### src/rtl/triple.sv
`default_nettype none
// ============================================================================
//  Module      : triple
//  Description : Ready/valid multiplier-by-three. Accepts an unsigned
//                WIDTH-bit operand and returns the exact product 3*x on a
//                WIDTH+2-bit result through a single output register.
//                Back-pressure is honoured. The only combinational path
//                runs from result_ready to num_ready.
//  Ports       : clk           - clock, rising edge
//                rst_n         - synchronous active-low reset
//                num_valid     - operand present on num_value
//                num_value     - unsigned operand, WIDTH bits
//                num_ready     - stage can take an operand this cycle
//                result_valid  - result holds a valid product
//                result        - 3*num_value, WIDTH+2 bits
//                result_ready  - downstream accepts result this cycle
//                result_parity - XOR-reduce of result (TRIPLE_PARITY_EN only)
//  Options     : `define TRIPLE_PARITY_EN adds the registered result_parity
//                output. Without it the port and its logic are absent.
//  Revision    : 1.0 - initial release
// ============================================================================
module triple #(
    parameter int WIDTH = 4
) (
    input  logic               clk,
    input  logic               rst_n,
    input  logic               num_valid,
    input  logic [WIDTH-1:0]   num_value,
    output logic               num_ready,
    output logic               result_valid,
    output logic [WIDTH+1:0]   result,
    input  logic               result_ready
`ifdef TRIPLE_PARITY_EN
    ,
    output logic               result_parity
`endif
);

    logic               w_accept;
    logic [WIDTH+1:0]   w_product;
    logic               r_valid;
    logic [WIDTH+1:0]   r_result;

    // A slot frees up either when it is empty or when its content leaves now.
    assign num_ready = !r_valid || result_ready;
    assign w_accept  = num_valid && num_ready;

    // (x << 1) + x; 3*(2^WIDTH-1) always fits in WIDTH+2 bits.
    assign w_product = {1'b0, num_value, 1'b0} + {2'b00, num_value};

    // result only loads on acceptance, so num_value is never sampled
    // while num_valid is low. On output-only handshakes result keeps its
    // last value and just result_valid drops.
    always_ff @(posedge clk) begin
        if (!rst_n) begin
            r_valid  <= 1'b0;
            r_result <= '0;
        end else if (w_accept) begin
            r_valid  <= 1'b1;
            r_result <= w_product;
        end else if (r_valid && result_ready) begin
            r_valid  <= 1'b0;
        end
    end

    assign result_valid = r_valid;
    assign result       = r_result;

`ifdef TRIPLE_PARITY_EN
    logic r_parity;

    // Computed from the incoming product so it lands together with result.
    always_ff @(posedge clk) begin
        if (!rst_n) begin
            r_parity <= 1'b0;
        end else if (w_accept) begin
            r_parity <= ^w_product;
        end
    end

    assign result_parity = r_parity;
`endif

endmodule
`default_nettype wire

### config.mk
export PLATFORM = asap7
export DESIGN_NAME = triple
export DESIGN_NICKNAME = d
export VERILOG_FILES = /design/src/rtl/triple.sv
export SDC_FILE = /design/constraint.sdc
export NUM_CORES = 1
export LEC_CHECK = 0
export ABC_AREA = 1
export BUFFER_PORTS_ARGS = -buffer_cell BUFx4_ASAP7_75t_R
export CORE_AREA = 0.5 0.5 4.6 4.8
export CORNER = BC
export CTS_CLUSTER_DIAMETER = 50
export CTS_CLUSTER_SIZE = 20
export DETAILED_ROUTE_END_ITERATION = 12
export DIE_AREA = 0 0 5.1 5.3
export PLACE_DENSITY = 0.73
export SYNTH_ARGS = -nofsm -noshare
export SYNTH_HDL_FRONTEND = slang
export SYNTH_SLANG_ARGS = --single-unit
### constraint.sdc
# times in ps, capacitances in fF
create_clock -name clk -period 160 [get_ports clk]
set_clock_uncertainty 5 [all_clocks]
set_input_delay 24 -clock clk [delete_from_list [all_inputs] [get_ports clk]]
set_output_delay 24 -clock clk [all_outputs]
set_load 2 [all_outputs]
Word level (Yosys, flattened, before mapping) --
Cells that the tools add are included.
Storage, ports and cells: bits in registers 7, latch bits 0, memory bits (writable) 0, bits in read-only memories 0, bits of input ports 8, output and inout port bits 8, word-level logic and storage cells 10, memories kept 0
Operators by class: add/subtract/negate cells 1, $mul 0, divide/modulo/power cells 0, magnitude comparators 0, eq/ne operators 0, shifts and indexed selects 0, multiplexer cells 2, bitwise operators 0, reduce and logical (&&, ||, !) cells 5
Operators with widths (number):
- $add 5x4->6 | 1
- $logic_and 1x1->1 | 2
- $mux 1 | 2
- $reduce_bool 2->1 | 1
- $logic_not 1->1 | 1
- $logic_or 1x1->1 | 1

Depth between registers and ports, before layout --
depth after elaboration 4, mapped depth 5, gate-level depth less buffers 5

Worst setup path before layout --
Ideal clock, no wire load.
kind register -> register, start point reg r_valid, in the netlist result_valid, end point reg r_result[5], in the netlist result[5], library setup time 15.1 ps, arrival 107.4 ps, data required time 139.9 ps, slack 32.5 ps, stages on the path, launching flop included 6, buffers on the path 1, clock period less this slack 127.5 ps, cells stage by stage DFFHQNx1 OA21x2 BUFx6f INVx5 AO21x2 NOR2x2
Between the ends: word-level cells in the longest chain between the ends 3
Ends and longest elaborated chain:
- start, declared | line 41 | logic r_valid;
- start signal, assigned | line 56 | r_valid <= 1'b0;
- start signal, assigned | line 59 | r_valid <= 1'b1;
- start signal, assigned | line 62 | r_valid <= 1'b0;
- $logic_not 1->1 | line 45 | assign num_ready = !r_valid || result_ready;
- $logic_or 1x1->1 | line 45
- $logic_and 1x1->1 | line 46 | assign w_accept = num_valid && num_ready;
- end signal, assigned | line 60 | r_result <= w_product;
- end, declared | line 42 | logic [WIDTH+1:0] r_result;
Every way passes these cells. A chain may end at the register's enable or synchronous reset.

Worst setup path in the final report --
start point reg r_valid, in the netlist result_valid, end point out num_ready
Between the ends: word-level cells in the longest chain between the ends 2
Ends and longest elaborated chain:
- $logic_not 1->1 | line 45
- $logic_or 1x1->1 | line 45
- end, declared | line 29 | output logic num_ready,
Every way passes these cells.

==> flow_summary.rst <==
.. list-table::
   :header-rows: 1

   * - Metric
     - Value
   * - Wire length on M3
     - 33 um
   * - Pre-antenna DRT Iters
     - 2
   * - Outcome
     - finished clean
   * - Area of the mapped netlist
     - 5.88 um2
   * - Maximum buffer depth of the clock tree
     - 2
   * - Critical register-to-register path endpoint
     - result[5]
   * - Dpl ws
     - 28.8 ps
   * - M4 WL
     - 7 um
   * - Worst reg2reg startpoint
     - result_valid
   * - Filler cell count in the final layout
     - 96
   * - Share of power burned in the clock network
     - 31.3%
   * - Crit path cell chain
     - NOR2x1 > INVx1 > BUFx4
   * - Avg Synthesized Cell Area
     - 0.120 um2
   * - Vias in the first global route
     - 420
   * - Required time at the endpoint of the critical path
     - 131 ps
   * - Crit path max-delay cell type
     - DFFHQNx1
   * - Count of cells along the worst hold path
     - 3
   * - Syn_nets
     - 57
   * - Max frequency
     - 7010 MHz
   * - HP Start
     - rst_n
   * - IO Pins
     - 16
   * - Min Tclk post-route
     - 143 ps
   * - Final number of max-transition violations
     - 0
   * - NetSw
     - 51.6 uW
   * - Cell accounting for the most synthesized area
     - DFFHQNx1
   * - Clock buffer count from CTS
     - 3
   * - CP Buf/Inv Count
     - 2
   * - Post-synthesis register bit count
     - 7
   * - Full die area
     - 27.0 um2
   * - Worst-Skew Late Latency
     - 27 ps
   * - Setup crit end kind
     - primary output
   * - Post-Route Utilization
     - 51.4%
   * - Post_cts resized
     - 0
   * - Setup total negative slack
     - 0 ps
   * - DRT Wirelength
     - 81 um
   * - RD Place Congestion
     - 0.472
   * - Slew margin rel.
     - 87.6%
   * - Register-to-register setup slack
     - 32 ps
   * - Die extent in y
     - 5.30 um
   * - Antenna Violating Nets Remaining
     - 0
   * - Largest net degree at the start of global routing
     - 10
   * - Quantity of I/O buffers inserted on ports
     - 15
   * - Unrepaired setup endpoints after global routing
     - false
   * - R2r worst-path depth
     - 4
   * - Routed vias/inst
     - 4.33
   * - Power share of the combinational group
     - 27.8%
   * - Initial Utilization
     - 35.8%
   * - Clock tree from TritonCTS
     - built
   * - Worst EP arrival
     - 114 ps
   * - Global-route wire length before repair
     - 152 um
   * - Syn Inst Count
     - 49
   * - Total count of hold-check failures in the final report
     - 0
   * - Post-synthesis to final-layout area growth
     - 43.4%
   * - Distinct cell type count after synthesis
     - 18
   * - DP HPWL
     - 71.8 um
   * - Register area share after synthesis
     - 34.7%
   * - Share of final-layout standard cells stronger than drive strength 1
     - 43.3%
   * - Final net count
     - 76
   * - Starting DRT DRC Count
     - 2
   * - Type of the setup path with the least slack
     - flip-flop to primary output
   * - Delay-heaviest family, CP
     - flip-flops
   * - H-tree lvl count
     - 1
   * - Max FO, Critical Path
     - 3
   * - Type of the tightest min-delay check
     - input port to flip-flop
   * - Library cell used as clock root buffer
     - BUFx2
   * - Stage delay of the slowest cell on the critical path
     - 43 ps
   * - Fin crit share
     - 89.2%
   * - P_int
     - 132 uW
   * - GRT Overall Usage
     - 4.76%
   * - CTS Hold Buffers Added
     - 0
   * - Antenna diode instance count
     - 0
   * - Leakage power summed over all cells
     - 0.00458 uW
   * - Final global-route overflow total
     - 0
   * - Yosys warning total
     - 1
   * - Final-report setup violation count
     - 0
   * - Measured slew at the worst slew-check pin
     - 39.7 ps
   * - WL/cell
     - 0.835 um
   * - Maximum vdd drop
     - 4.57 mV
   * - Area of the core
     - 16.4 um2
   * - DRC violation count after routing
     - 0
   * - Top layer used by detailed routing
     - M5
   * - CP Launch Type
     - flip-flop
   * - Worst setup slack after layout
     - 17.3 ps
   * - Share of the synthesized area in the top cell type
     - 34.7%
   * - Via count
     - 420
   * - Switching power as a share of total power
     - 28.2%
   * - Hold-critical path endpoint
     - result[3]
   * - Clock slew seen by the registers of the worst setup and hold paths
     - 11 ps
   * - Standard-cell row count
     - 15
   * - # Post-CTS Setup Buffers
     - 0
   * - Cell Pwr Density
     - 21700 mW/mm2
   * - Total routed wire length on the M2 layer
     - 32 um
   * - Max-capacitance violation count
     - 0
   * - Sequential cell fraction of total power
     - 41.0%
   * - Clock sinks
     - 7
   * - Synth top area cells
     - DFFHQNx1 (35%), AOI21x1 (12%), INVx1 (9.7%), OA21x2 (5.2%), AO21x1 (4.5%)
   * - Horizontal extent of the die
     - 5.10 um
-- final cells by class --
type | count | area [um2] | area share, %
Clock buffer | 4 | 0.292 | 3.46
Inverter | 14 | 0.671 | 7.96
Multi-Input combinational cell | 27 | 3.02 | 35.8
Sequential cell | 7 | 2.04 | 24.2
Tap cell | 30 | 0.875 | 10.4
Timing Repair Buffer | 15 | 1.53 | 18.2
-- layout by cell type, fill, tap and decap left out --
master,instances
BUFx4,15
INVx1,13
DFFHQNx1,7
AOI21x1,6
BUFx2,4
NOR2x1,3
OA21x2,3
AO21x1,3
AND2x2,2
OAI21x1,2
NAND2x1,1
XOR2x2,1
AOI211x1,1
INVx5,1
XNOR2x2,1
AO21x2,1
NOR2x2,1
AND3x1,1
NOR3x1,1
-- metal layers --
layer | up-vias | GRT usage [%]
M7 | - | 0
M6 | 0 | 0
M5 | 0 | 3.99
M4 | 10 | 2.12
M3 | 20 | 7.59
M2 | 204 | 10.2
M1 | 186 | -
-- worst max path at each step --
stage                            start         to  slack [ps]  depth (start not counted)
after floorplan           result_valid  result[5]          32                          5
after global placement    result_valid  result[5]          30                          4
after detailed placement  result_valid  result[5]          29                          4
after CTS                 result_valid  num_ready          17                          3
after global routing      result_valid  num_ready          13                          3
final                     result_valid  num_ready          17                          3
-- synth_stat cells (all sizes together) --
cell	number
AND2	2
AND3	1
AO21	4
AOI21	6
AOI211	1
BUF	1
DFFHQN	7
INV	14
NAND2	1
NOR2	4
NOR3	1
OA21	3
OAI21	2
XNOR2	1
XOR2	1
-- stage by stage --
stage | cells | cell area [um2] | hold WS, ps | power, uW
5_1_grt | 97 | 8.43 | 7.43 | 189
6_report | 97 | 8.43 | 8.16 | 183
2_1_floorplan | 49 | 5.88 | 17.8 | 109
3_5_place_dp | 93 | 8.14 | 31.6 | 128
4_1_cts | 97 | 8.43 | 7.73 | 184
3_3_place_gp | 93 | 8.14 | 31.7 | 128
-- worst min-delay path: stages --
cell and delay, ps:
BUFx4 17, OAI21x1 5, AOI21x1 5
-- power by group through the flow --
stage / Clock, uW / Sequential, uW / Combinational [uW]
2_1_floorplan: 0 / 76.5 / 32.9
3_3_place_gp: 0 / 76.8 / 51.0
3_5_place_dp: 0 / 76.8 / 51.2
4_1_cts: 58.1 / 75.0 / 51.3
5_1_grt: 61.0 / 75.3 / 53.1
6_report: 57.3 / 75.0 / 50.9
-- logic make-up after synthesis --
logic type                count (synthesis)  synth area share, %
AOI/OAI and AO/OA                        16                 30.3
buffers and inverters                    15                 13.9
and+or+nand+nor                           9                 15.6
DFF                                       7                 34.7
xor gates and xnor gates                  2                 5.46
-- registers in the layout, summed over array words and instances (netlist names) --
| register | count |
|---|---|
| result | 6 |
| result_valid | 1 |
(Power assumes the default switching activity.)
